$ cat config.mk
export PLATFORM = ihp-sg13g2
export DESIGN_NAME = nexusv_lsu
export DESIGN_NICKNAME = d
export VERILOG_FILES = /design/src/rtl/nexusv_lsu.sv
export SDC_FILE = /design/constraint.sdc
export NUM_CORES = 1
export LEC_CHECK = 0
export BUFFER_PORTS_ARGS = -buffer_cell sg13g2_buf_2
export CORE_ASPECT_RATIO = 1.1
export CORE_UTILIZATION = 37
export CTS_CLUSTER_SIZE = 6
export DETAILED_ROUTE_END_ITERATION = 16
export GPL_TIMING_DRIVEN = 0
export HOLD_SLACK_MARGIN = 0.1
export SLEW_MARGIN = 40
export SYNTH_ARGS = -nofsm -noshare
export SYNTH_HDL_FRONTEND = slang
export SYNTH_SLANG_ARGS = --single-unit
$ cat constraint.sdc
create_clock -name clk -period 1.3 [get_ports clk]
set_input_delay 0.26 -clock clk [delete_from_list [all_inputs] [get_ports clk]]
set_output_delay 0.26 -clock clk [all_outputs]
set_load 0.01 [all_outputs]
$ cat src/rtl/nexusv_lsu.sv
// NexusV load/store unit: steers RV32I loads and stores to a local RAM or an
// APB-style bus, with lane placement, load extension and error reporting.
module nexusv_lsu #(
  parameter logic [31:0] RAM_BASE       = 32'h0000_2000,
  parameter int unsigned RAM_AW         = 12,
  parameter int unsigned TIMEOUT_CYCLES = 16
) (
  input  logic              clk,
  input  logic              rst_n,
  input  logic              req_valid,
  input  logic              req_write,
  input  logic [31:0]       req_addr,
  input  logic [31:0]       req_wdata,
  input  logic [2:0]        req_funct3,
  output logic              req_ready,
  output logic              rsp_valid,
  output logic [31:0]       rsp_rdata,
  output logic [1:0]        rsp_err,
  output logic              ram_en,
  output logic              ram_we,
  output logic [RAM_AW-1:0] ram_addr,
  output logic [31:0]       ram_wdata,
  output logic [3:0]        ram_be,
  input  logic [31:0]       ram_rdata,
  output logic              bus_valid,
  output logic              bus_write,
  output logic [31:0]       bus_addr,
  output logic [31:0]       bus_wdata,
  output logic [3:0]        bus_strb,
  input  logic [31:0]       bus_rdata,
  input  logic              bus_ready
);

  localparam logic [1:0] ERR_OK       = 2'b00;
  localparam logic [1:0] ERR_MISALIGN = 2'b01;
  localparam logic [1:0] ERR_DECODE   = 2'b10;
  localparam logic [1:0] ERR_TIMEOUT  = 2'b11;
  localparam logic [7:0] CNT_LAST     = 8'(TIMEOUT_CYCLES - 1);

  typedef enum logic [2:0] {
    IDLE     = 3'd0,
    RAM_ACC  = 3'd1,
    RAM_DATA = 3'd2,
    BUS_WAIT = 3'd3,
    RESP     = 3'd4
  } state_t;

  state_t      r_state;
  state_t      w_state_nxt;
  logic [31:0] r_addr;
  logic [31:0] r_wdata;
  logic [2:0]  r_funct3;
  logic        r_write;
  logic [7:0]  r_cnt;
  logic [7:0]  w_cnt_nxt;
  logic        r_req_ready;
  logic        r_rsp_valid;
  logic        r_ram_en;
  logic        r_bus_valid;
  logic [31:0] r_rsp_rdata;
  logic [31:0] w_rsp_rdata_nxt;
  logic [1:0]  r_rsp_err;
  logic [1:0]  w_rsp_err_nxt;
  logic        w_accept;

  logic        w_ram_hit;
  logic        w_bus_hit;
  logic        w_illegal;
  logic        w_misalign;
  logic [3:0]  w_strb;
  logic [31:0] w_lane_wdata;
  logic [31:0] w_src;
  logic [7:0]  w_byte;
  logic [15:0] w_half;
  logic [31:0] w_load;

  // Request classification, evaluated on the live request at accept time
  always_comb begin
    w_ram_hit  = (req_addr[31:RAM_AW] == RAM_BASE[31:RAM_AW]);
    w_bus_hit  = req_addr[31];
    w_illegal  = req_write ? (req_funct3 >= 3'd3)
                           : ((req_funct3 == 3'd3) || (req_funct3[2:1] == 2'b11));
    w_misalign = ((req_funct3[1:0] == 2'b01) && req_addr[0]) ||
                 ((req_funct3[1:0] == 2'b10) && (req_addr[1:0] != 2'b00));
  end

  // Byte strobes and lane replication from the captured request
  always_comb begin
    case (r_funct3[1:0])
      2'b00: begin
        w_strb       = 4'b0001 << r_addr[1:0];
        w_lane_wdata = {4{r_wdata[7:0]}};
      end
      2'b01: begin
        w_strb       = 4'b0011 << {r_addr[1], 1'b0};
        w_lane_wdata = {2{r_wdata[15:0]}};
      end
      default: begin
        w_strb       = 4'b1111;
        w_lane_wdata = r_wdata;
      end
    endcase
  end

  // Lane selection and sign/zero extension of returned load data
  always_comb begin
    w_src  = (r_state == BUS_WAIT) ? bus_rdata : ram_rdata;
    w_byte = w_src[{r_addr[1:0], 3'b000} +: 8];
    w_half = r_addr[1] ? w_src[31:16] : w_src[15:0];
    case (r_funct3)
      3'd0:    w_load = {{24{w_byte[7]}}, w_byte};
      3'd1:    w_load = {{16{w_half[15]}}, w_half};
      3'd4:    w_load = {24'd0, w_byte};
      3'd5:    w_load = {16'd0, w_half};
      default: w_load = w_src;
    endcase
    if (r_write) begin
      w_load = '0;
    end
  end

  // Next-state and response selection
  always_comb begin
    w_state_nxt     = r_state;
    w_cnt_nxt       = r_cnt;
    w_rsp_rdata_nxt = r_rsp_rdata;
    w_rsp_err_nxt   = r_rsp_err;
    w_accept        = 1'b0;
    case (r_state)
      IDLE: begin
        if (req_valid) begin
          w_accept  = 1'b1;
          w_cnt_nxt = '0;
          if (w_illegal || !(w_ram_hit || w_bus_hit)) begin
            w_state_nxt     = RESP;
            w_rsp_rdata_nxt = '0;
            w_rsp_err_nxt   = ERR_DECODE;
          end else if (w_misalign) begin
            w_state_nxt     = RESP;
            w_rsp_rdata_nxt = '0;
            w_rsp_err_nxt   = ERR_MISALIGN;
          end else if (w_ram_hit) begin
            w_state_nxt = RAM_ACC;
          end else begin
            w_state_nxt = BUS_WAIT;
          end
        end
      end
      RAM_ACC: begin
        w_state_nxt = RAM_DATA;
      end
      RAM_DATA: begin
        w_state_nxt     = RESP;
        w_rsp_rdata_nxt = w_load;
        w_rsp_err_nxt   = ERR_OK;
      end
      BUS_WAIT: begin
        if (bus_ready) begin
          w_state_nxt     = RESP;
          w_rsp_rdata_nxt = w_load;
          w_rsp_err_nxt   = ERR_OK;
        end else if (r_cnt == CNT_LAST) begin
          w_state_nxt     = RESP;
          w_rsp_rdata_nxt = '0;
          w_rsp_err_nxt   = ERR_TIMEOUT;
        end else begin
          w_cnt_nxt = r_cnt + 8'd1;
        end
      end
      RESP: begin
        w_state_nxt = IDLE;
      end
      default: begin
        w_state_nxt = IDLE;
      end
    endcase
  end

  // State register with strobes registered as decodes of the next state
  always_ff @(posedge clk) begin
    if (!rst_n) begin
      r_state     <= IDLE;
      r_req_ready <= 1'b1;
      r_rsp_valid <= 1'b0;
      r_ram_en    <= 1'b0;
      r_bus_valid <= 1'b0;
    end else begin
      r_state     <= w_state_nxt;
      r_req_ready <= (w_state_nxt == IDLE);
      r_rsp_valid <= (w_state_nxt == RESP);
      r_ram_en    <= (w_state_nxt == RAM_ACC);
      r_bus_valid <= (w_state_nxt == BUS_WAIT);
    end
  end

  // Captured request, wait counter and response data
  always_ff @(posedge clk) begin
    if (!rst_n) begin
      r_addr      <= '0;
      r_wdata     <= '0;
      r_funct3    <= '0;
      r_write     <= 1'b0;
      r_cnt       <= '0;
      r_rsp_rdata <= '0;
      r_rsp_err   <= '0;
    end else begin
      if (w_accept) begin
        r_addr   <= req_addr;
        r_wdata  <= req_wdata;
        r_funct3 <= req_funct3;
        r_write  <= req_write;
      end
      r_cnt       <= w_cnt_nxt;
      r_rsp_rdata <= w_rsp_rdata_nxt;
      r_rsp_err   <= w_rsp_err_nxt;
    end
  end

  assign req_ready = r_req_ready;
  assign rsp_valid = r_rsp_valid;
  assign rsp_rdata = r_rsp_rdata;
  assign rsp_err   = r_rsp_err;

  assign ram_en    = r_ram_en;
  assign ram_we    = r_ram_en & r_write;
  assign ram_addr  = {r_addr[RAM_AW-1:2], 2'b00};
  assign ram_wdata = w_lane_wdata;
  assign ram_be    = r_ram_en ? w_strb : 4'b0000;

  assign bus_valid = r_bus_valid;
  assign bus_write = r_bus_valid & r_write;
  assign bus_addr  = r_addr;
  assign bus_wdata = w_lane_wdata;
  assign bus_strb  = r_bus_valid ? w_strb : 4'b0000;

endmodule

==> results.py, run 1 <==
metrics = {
    "route": {
        "dr.pass1.iters": 4,
        "wl_per_cell_um": 27.8,
        "dr_total_vias": 7281,
        "drt_iter0_markers": 373,
        "antenna_left": 0,
        "viasPerCell": 5.22,
        "drt-total-wl_mm": 38.7,
        "post-route-drc-count": 0,
    },
    "grt": {
        "grt_overflow_total": 0,
        "grt_max_degree": 17,
        "grt_first_pass_wirelength_mm": 56.0,
        "grt_use_total_pct": 10.6,
        "antenna_found_initial": 0,
        "grt_pass1_vias": 7601,
    },
    "setup_path": {
        "critPathBufInv": 5,
        "worstPathArrival_ns": 1.20,
        "path_delay_family": "buffers and inverters",
        "end_kind": "primary output",
        "slowest_delay_ns": 0.20,
        "worstPathRequired_ns": 1.04,
        "slowest_stage": "dfrbpq_2",
        "rrSetupSlack_ns": -0.03,
        "path_cells": "buf_8 -> buf_16 -> buf_16 -> a21oi_2 -> o21ai_1 -> buf_1 -> buf_2",
        "crit_path_max_fanout": 8,
        "path_class": "reg -> out",
        "start_kind": "register",
        "crit_path_frequent_cell": "buf_16",
    },
    "job": {
        "max_cap_viol_count": 0,
    },
    "finish": {
        "antenna_cells": 0,
        "fin_nets": 1520,
        "fin_cells": 1394,
        "fin_util_pct": 62.4,
        "syn_to_final_growth_pct": 66.6,
        "drive_gt1_share_pct": 34.4,
    },
    "synthesis": {
        "syn_area_um2": 12300,
        "synthMuxAreaShare_pct": 10.6,
        "yosysMostFrequentCell": "nand2_1",
        "synth_comb_area_leader": "simple AND/OR/NAND/NOR gates",
        "synth-compound-area-share_pct": 12.2,
        "ys.flop_type": "dfrbpq_1",
        "synth-seq-cells": 116,
        "avgSynthCellArea_um2": 16.1,
        "yosysWarnings": 1,
        "synth_top_area_cell": "dfrbpq_1",
        "yosysSeqAreaShare_pct": 46.3,
        "yosys.area.top_type_share_pct": 46.3,
        "synth_simple_gate_area_share_pct": 21.3,
        "synth_area_leaders": "dfrbpq_1 46%, nand2_1 10%, mux2_1 8.1%",
        "synthCells": 760,
        "yosys.area_share.xor_xnor_pct": 0.355,
        "ys_types": 41,
        "yosys-top-cells-count": "169 x nand2_1, 116 x dfrbpq_1, 96 x a21oi_1",
    },
    "sta": {
        "rsz0062_at_grt": "yes",
        "skew_ns": 0.00671,
        "finalCriticalPeriod_ns": 1.46,
        "setup_violations": 60,
        "timing.slew.headroom_pct": 88.5,
        "slew_violations": 0,
        "fin_crit_sh_pct": 112,
        "tightest_slew_ns": 0.290,
        "hold_viol": 0,
        "max_freq_mhz": 685,
        "layout_setup_ws_ns": -0.159,
        "hold_slack_ns": 0.169,
        "drv_fanout": 1,
    },
    "clock_tree": {
        "insertion_delay_ns": 0.37,
        "clockRootBuffer": "buf_8",
        "cts_tree": "done",
        "clkTransAtPathRegs_ns": 0.02,
        "cts-buffers-inserted": 49,
        "cts_max_path_buffers": 3,
        "clock-sinks": 116,
        "htreeDepth": 5,
    },
    "power": {
        "leakagePower_nw": 959,
        "clock_power_share_pct": 43.0,
        "p_int_w": 0.00963,
        "pwr-share-comb_pct": 14.0,
        "switching_share_pct": 19.5,
        "ir_drop_mv": 12.4,
        "p_switching_w": 0.00234,
        "power.density_nw_per_um2": 586,
        "power_frac_seq_pct": 42.9,
    },
    "placed_design": {
        "post-place-cells": 1211,
        "dp_hpwl_mm": 30.1,
        "portBuffers": 288,
        "post-place-ws_ns": -0.464,
        "place.gp.congestion": 0.588,
    },
    "floorplanning": {
        "num_rows": 50,
        "die_h_um": 226,
        "die_width_um": 209,
        "io_pins": 292,
        "core_um2": 32700,
        "die-area_um2": 47100,
        "start_util_pct": 37.4,
        "n_tap_cell": 0,
    },
    "outcome": {
        "status": "complete, but fails checks",
        "violations": "fanout limit, setup timing",
    },
    "hold_path": {
        "min_path_type": "in -> reg",
    },
}
==> metrics by stage <==
stage	TNS [ns]	cell area, um2	power (W)
global placement	-5.94	15700	0.00635
global route	-10.35	20400	0.0123
CTS	-6.28	19700	0.0119
detailed placement	-26.53	16100	0.00642
floorplan	0	13100	0.00580
finish	-4.86	20400	0.0120
==> cell type report <==
type	instances	area [um2]
Buffer	103	1300
Clock buffer	49	1500
Clock inverter	12	65.3
Fill cell	1664	12300
Inverter	10	61.7
Multi-Input combinational cell	525	5640
Sequential cell	116	5700
Tie cell	118	856
Timing Repair Buffer	461	5300
==> cells in the final DEF, fill, tap and decap left out, drive strengths merged, types with 3 or more instances in the layout <==
cell and n:
nor4 13, nor2 32, a21oi 100, a221oi 3, nor3 4, buf 545
dlygate4sd3 68, nand4 20, nand2b 5, dfrbpq 116, nor2b 15, inv 22
nand2 171, or2 3, mux4 8, tiehi 116, and2 11, a21o 20
o21ai 18, mux2 55, nand3 22, a22oi 9, or3 6
==> worst register-to-register path: cells and delay by family (launching register included) <==
| kind | cells | stage delay, ns |
|---|---|---|
| and+or+nand+nor | 3 | 0.40 |
| muxes | 1 | 0.22 |
| AOI/OAI and AO/OA | 1 | 0.11 |
| DFF | 1 | 0.19 |
| buffers and inverters | 3 | 0.29 |
==> routing by layer <==
layer	vias up	wire length [um]	global-route usage (%)
Metal4	2	950	0.0736
Metal5	-	7	0
Metal3	129	17600	17.1
Metal1	3800	-	-
Metal2	3350	20100	25.8
==> registers in the layout, indices dropped and copies added, names as in the netlist <==
register,flops
bus_addr,32
r_wdata,32
rsp_rdata,32
r_cnt,8
r_funct3,3
r_state,3
rsp_err,2
bus_valid,1
r_write,1
ram_en,1
req_ready,1
==> cell families after synthesis <==
kind of cell,Yosys count
other,2
XOR/XNOR,3
AND/OR/NAND/NOR,309
buffers and inverters,117
flip-flops,116
AO/OA/AOI/OAI,150
multiplexers,63
==> final timing paths <==
path | depth (start not counted) | from | end
min | 3 | req_valid | req_ready
max reg2reg | 8 | r_state[2] | rsp_rdata[4]
max | 7 | r_funct3[0] | ram_wdata[27]
min reg2reg | 2 | r_wdata[29] | r_wdata[29]
==> power groups by stage <==
stage	Clock [W]	Combinational [W]	Sequential [W]
after floorplan	0	0.000647	0.00516
after global routing	0.00538	0.00181	0.00515
after detailed placement	0	0.00125	0.00517
after CTS	0.00519	0.00155	0.00513
after global placement	0	0.00120	0.00516
final	0.00515	0.00168	0.00514
==> timing repair <==
action                                  CTS  global route
hold buffers                             68             0
endpoints found under the setup margin  108           113
resized for setup                       112            71
setup buffers                            34            32
pin swaps                                20            35
hold endpoints to repair                 68             0
Note: power is estimated with default switching activity, not from simulation.
==> run 2, diff against run 1 <==
Settings changed: CELL_PAD_IN_SITES_DETAIL_PLACEMENT set to 1, CELL_PAD_IN_SITES_GLOBAL_PLACEMENT set to 1, PLACE_DENSITY_LB_ADDON set to 0.1.
==> run 2 against run 1 <==
Net effect: the flow still finishes with violations (fanout limit, setup timing); sequential power hardly changed; non-clock buffer count is 19 higher; power is 0.91% higher; critical path type unchanged.
==> results.py, run 2 (synthesis results as in run 1) <==
metrics = {
    "route": {
        "drt_iter0_markers": 331,
        "dr_total_vias": 7473,
        "viasPerCell": 5.29,
        "route.metal4.wl_um": 733,
        "post-route-drc-count": 0,
        "antenna_left": 0,
        "drt-total-wl_mm": 42.5,
        "dr.pass1.iters": 4,
        "wl_per_cell_um": 30.0,
        "routed-wl-metal3_mm": 18.4,
        "drt-metal2-wl_mm": 23.3,
    },
    "setup_path": {
        "path_cells": "buf_8 -> buf_16 -> buf_16 -> buf_1 -> a21oi_2 -> o21ai_1 -> buf_2 -> buf_2",
        "slowest_stage": "dfrbpq_2",
        "path_class": "reg -> out",
        "worstPathRequired_ns": 1.04,
        "slowest_delay_ns": 0.20,
        "worst_r2r_path_depth": 10,
        "crit_path_max_fanout": 3,
        "timing.rr.end": "rsp_rdata[7]",
        "start_kind": "register",
        "worstPathArrival_ns": 1.28,
        "end_kind": "primary output",
        "rrSetupSlack_ns": -0.10,
        "r2r_start": "r_state[2]",
        "critPathBufInv": 6,
        "path_delay_family": "buffers and inverters",
        "worstSetupStartpoint": "r_funct3[0]",
    },
    "finish": {
        "antenna_cells": 0,
        "syn_to_final_growth_pct": 69.3,
        "finalInstanceArea_um2": 20800,
        "fin_nets": 1539,
        "final_cell_mix": "309 x buf_2, 165 x nand2_1, 137 x buf_1",
        "layout_commonest_cell": "buf_2",
        "nFillCells": 2156,
        "fin_util_pct": 63.4,
        "drive_gt1_share_pct": 34.9,
    },
    "floorplanning": {
        "io_pins": 292,
        "die-area_um2": 47100,
        "n_tap_cell": 0,
        "die_h_um": 226,
        "start_util_pct": 37.4,
        "num_rows": 50,
        "core_um2": 32700,
        "die_width_um": 209,
    },
    "power": {
        "leakagePower_nw": 794,
        "fin_total_pwr_w": 0.0121,
        "power.density_nw_per_um2": 582,
        "ir_drop_mv": 13.8,
    },
    "placed_design": {
        "place.gp.congestion": 0.598,
        "dp_hpwl_mm": 31.5,
        "post-place-ws_ns": -0.505,
        "portBuffers": 288,
        "place_area_um2": 16100,
    },
    "sta": {
        "drv_fanout": 1,
        "max_freq_mhz": 649,
        "tightest_slew_ns": 0.237,
        "setup_violations": 84,
        "timing.slew.headroom_pct": 90.5,
        "rsz0062_at_grt": "yes",
        "skew_ns": 0.00933,
        "slew_violations": 0,
        "fin_crit_sh_pct": 119,
        "hold_viol": 0,
        "layout_setup_ws_ns": -0.242,
        "finalCriticalPeriod_ns": 1.54,
    },
    "outcome": {
        "status": "complete, but fails checks",
        "violations": "fanout limit, setup timing",
    },
    "clock_tree": {
        "clkTransAtPathRegs_ns": 0.03,
        "cts_max_path_buffers": 3,
        "cts-buffers-inserted": 49,
        "insertion_delay_ns": 0.37,
        "clockRootBuffer": "buf_8",
        "htreeDepth": 5,
        "cts_tree": "done",
        "clock-sinks": 116,
    },
    "grt": {
        "antenna_found_initial": 0,
        "grt_first_pass_wirelength_mm": 60.3,
        "grt_max_degree": 17,
        "grt_use_total_pct": 11.4,
        "grt_overflow_total": 0,
        "grt_pass1_vias": 7918,
    },
    "hold_path": {
        "hold-path-endpoint": "r_funct3[1]",
        "min_path_type": "in -> reg",
        "min_from": "req_funct3[1]",
        "whs_path_depth": 3,
    },
    "job": {
        "max_cap_viol_count": 0,
    },
}
-- run 2: cell count changes in the layout (fill, tap and decap cells not counted), sizes merged --
cell,before,now
dlygate4sd3,68,66
buf,545,566
-- run 2: tightest hold or removal path, delay by kind of cell --
kind	cells	cell delay, ns
buffers and inverters	1	0.08
AND/OR/NAND/NOR	1	0.05
AO/OA/AOI/OAI	1	0.05
-- run 2: layout make-up --
cell class / count / area, um2 / share of cell area (%)
Timing Repair Buffer: 478 / 5570 / 26.8
Clock buffer: 49 / 1500 / 7.25
Buffer: 105 / 1370 / 6.58
Tie cell: 118 / 856 / 4.13
Clock inverter: 12 / 65.3 / 0.315
Sequential cell: 116 / 5690 / 27.4
Inverter: 10 / 61.7 / 0.297
Multi-Input combinational cell: 525 / 5640 / 27.2
-- run 2: worst max-delay path by stage --
stage	end	cells after the start
6_report	ram_wdata[24]	8
2_1_floorplan	rsp_rdata[10]	7
4_1_cts	ram_wdata[30]	9
5_1_grt	ram_wdata[30]	9
3_5_place_dp	rsp_rdata[22]	10
3_3_place_gp	ram_wdata[27]	7
-- run 2: what timing repair did --
action | in CTS | in global routing
hold buffers | 65 | 1
pin swaps | 40 | 33
setup buffers | 48 | 40
endpoints found under the setup margin | 143 | 127
hold endpoints to repair | 65 | 1
gates resized for setup | 134 | 75
-- run 2: power by group --
group | internal, W | switching (W)
Combinational | 0.000961 | 0.000824
Clock | 0.00367 | 0.00149
Sequential | 0.00505 | 0.0000832
Total | 0.00968 | 0.00240
-- run 2: stage by stage --
stage | TNS (ns) | cells | hold WS (ns)
finish | -9.47 | 1413 | 0.118
floorplan | 0 | 876 | 0.273
CTS | -9.28 | 1381 | 0.107
detailed placement | -30.10 | 1211 | 0.292
global route | -16.27 | 1413 | 0.111
global placement | -6.15 | 1164 | 0.285
-- run 2: routing by layer --
| layer | track usage (%) | part of all wire [%] | vias to the layer above |
|---|---|---|---|
| Metal3 | 17.9 | 43 | 114 |
| Metal1 | - | - | 3850 |
| Metal5 | 0 | 0 | - |
| Metal4 | 0.184 | 1.7 | 0 |
| Metal2 | 28.5 | 55 | 3509 |
==> run 3, diff against run 2 <==
Settings changed: BUFFER_PORTS_ARGS -buffer_cell sg13g2_buf_2 to not set, CELL_PAD_IN_SITES_DETAIL_PLACEMENT 1 to 0, CELL_PAD_IN_SITES_GLOBAL_PLACEMENT 1 to 2, DONT_BUFFER_PORTS set to 1, PLACE_DENSITY set to 0.86, PLACE_DENSITY_LB_ADDON 0.1 to not set.
==> run 3 against run 2 <==
Net effect: critical path type unchanged; global-route usage down 0.77 points; the run still ends with fanout limit, setup timing unresolved; count of clock-buffer cells in the layout stayed put; non-clock buffer count decreased by 288; clock power about the same; hold slack better by 0.0076 ns; sequential power up 0.8%; core utilization down 6.8 points; setup slack lost 0.019 ns; largest cell class is now sequential cells.
==> results.py, run 3 (synthesis results as in run 1) <==
metrics = {
    "clock_tree": {
        "cts_tree": "done",
        "cts-buffers-inserted": 49,
        "clkTransAtPathRegs_ns": 0.03,
        "clockRootBuffer": "buf_8",
        "clock-sinks": 116,
        "insertion_delay_ns": 0.37,
        "cts_max_path_buffers": 3,
        "htreeDepth": 5,
    },
    "power": {
        "leakagePower_nw": 1060,
        "ir_drop_mv": 7.29,
        "power.density_nw_per_um2": 642,
    },
    "placed_design": {
        "post-place-cells": 923,
        "portBuffers": 0,
        "place_area_um2": 13400,
        "dp_hpwl_mm": 28.9,
        "place.gp.congestion": 0.593,
        "post-place-ws_ns": -0.510,
    },
    "grt": {
        "grt_pass1_vias": 6788,
        "antenna_found_initial": 0,
        "grt_max_degree": 17,
        "grt_overflow_total": 0,
        "grt_first_pass_wirelength_mm": 55.1,
        "grt_use_total_pct": 10.6,
    },
    "setup_path": {
        "crit_path_max_fanout": 8,
        "crit_path_frequent_cell": "buf_16",
        "worst_r2r_path_depth": 15,
        "timing.rr.end": "rsp_rdata[6]",
        "r2r_start": "r_funct3[0]",
        "path_cells": "buf_8 -> buf_16 -> buf_16 -> buf_16 -> nor2b_2 -> a21oi_2 -> o21ai_1 -> buf_2",
        "slowest_stage": "o21ai_1",
        "start_kind": "register",
        "rrSetupSlack_ns": -0.15,
        "worstPathRequired_ns": 1.04,
        "end_kind": "primary output",
        "crit_end": "ram_wdata[30]",
        "worstSetupStartpoint": "r_funct3[0]",
        "path_class": "reg -> out",
        "slowest_delay_ns": 0.20,
        "worstPathArrival_ns": 1.30,
    },
    "finish": {
        "fin_nets": 1251,
        "seq_area_um2": 5690,
        "nFillCells": 1752,
        "multi_input_area_um2": 5690,
        "syn_to_final_growth_pct": 51.1,
        "finalInstanceArea_um2": 18500,
        "fin_cells": 1125,
        "antenna_cells": 0,
        "drive_gt1_share_pct": 22.7,
        "layout_commonest_cell": "nand2_1",
        "final_cell_mix": "164 x nand2_1, 116 x tiehi, 110 x dfrbpq_1",
    },
    "route": {
        "post-route-drc-count": 0,
        "drt-total-wl_mm": 39.0,
        "drt_iter0_markers": 368,
        "route.metal4.wl_mm": 1.08,
        "antenna_left": 0,
        "routed-wl-metal3_mm": 18.1,
        "wl_per_cell_um": 34.7,
        "routed.top_layer": "Metal5",
        "dr.pass1.iters": 5,
        "dr_total_vias": 6571,
        "viasPerCell": 5.84,
        "drt-metal2-wl_mm": 19.8,
    },
    "sta": {
        "drv_fanout": 1,
        "slew_violations": 0,
        "rsz0062_at_grt": "yes",
        "layout_setup_ws_ns": -0.260,
        "fin_crit_sh_pct": 120,
        "setup_violations": 85,
        "skew_ns": 0.00653,
        "tightest_slew_ns": 0.277,
        "max_freq_mhz": 641,
        "fin_setup_tns_ns": -7.50,
        "timing.slew.headroom_pct": 88.9,
        "hold_viol": 0,
        "finalCriticalPeriod_ns": 1.56,
    },
    "floorplanning": {
        "start_util_pct": 37.4,
        "core_um2": 32700,
        "die_width_um": 209,
        "die_h_um": 226,
        "die-area_um2": 47100,
        "num_rows": 50,
        "io_pins": 292,
        "n_tap_cell": 0,
    },
    "job": {
        "max_cap_viol_count": 0,
    },
    "hold_path": {
        "min_path_type": "in -> reg",
    },
    "outcome": {
        "status": "complete, but fails checks",
        "violations": "fanout limit, setup timing",
    },
}
## run 3: changes by cell type in the layout (fill, tap and decap cells not counted), moves of 6 or more
cell,change
buf_1,-35
a21oi_1,-6
buf_8,+13
mux2_1,-12
mux2_2,+12
a21oi_2,+6
buf_2,-270
## run 3: what timing repair did
item,4_1_cts,5_1_grt
setup buffers,64,21
endpoints found under the hold margin,71,0
resized for setup,192,91
pin swaps,43,34
setup endpoints to repair,145,152
hold buffers,71,0
## run 3: layout make-up
cell class | count | share of cell area [%]
multi-input combinational | 525 | 30.7
buffer | 104 | 7.95
inverter | 10 | 0.323
sequential | 116 | 30.7
clock buffer | 49 | 8.11
tie | 118 | 4.62
timing repair buffer | 191 | 17.2
clock inverter | 12 | 0.352
## run 3: power by group
part | switching [W] | internal, W
logic | 0.000691 | 0.000845
registers | 0.000124 | 0.00505
clock network | 0.00151 | 0.00367
total | 0.00233 | 0.00957
## run 3: critical path: cells and delay by family, from the launching register on
kind	cells	cell delay, ns
DFF	1	0.19
buffers and inverters	5	0.44
AOI/OAI and AO/OA	2	0.24
and+or+nand+nor	1	0.06
## run 3: routing by layer
metal	up-vias	GRT usage, %
Metal1	3277	-
Metal3	160	17.7
Metal5	-	0
Metal4	2	0.175
Metal2	3132	25.4
## run 3: metrics by stage
step | utilization [%] | hold WS (ns) | total power [W]
after global routing | 56.6 | 0.126 | 0.0122
after floorplan | - | 0.273 | 0.00580
final | 56.6 | 0.126 | 0.0119
after CTS | 54.5 | 0.122 | 0.0118
after global placement | 40.0 | 0.288 | 0.00606
after detailed placement | 41.1 | 0.289 | 0.00611
## run 3: worst min-delay path by stage
stage	from	endpoint	slack, ns	depth (start not counted)
final	req_addr[31]	ram_en	0.13	2
after detailed placement	r_wdata[25]	r_wdata[25]	0.29	2
after floorplan	r_cnt[3]	r_cnt[3]	0.27	2
after CTS	ram_rdata[29]	rsp_rdata[29]	0.12	3
after global placement	r_wdata[25]	r_wdata[25]	0.29	2
after global routing	ram_rdata[22]	rsp_rdata[22]	0.13	3
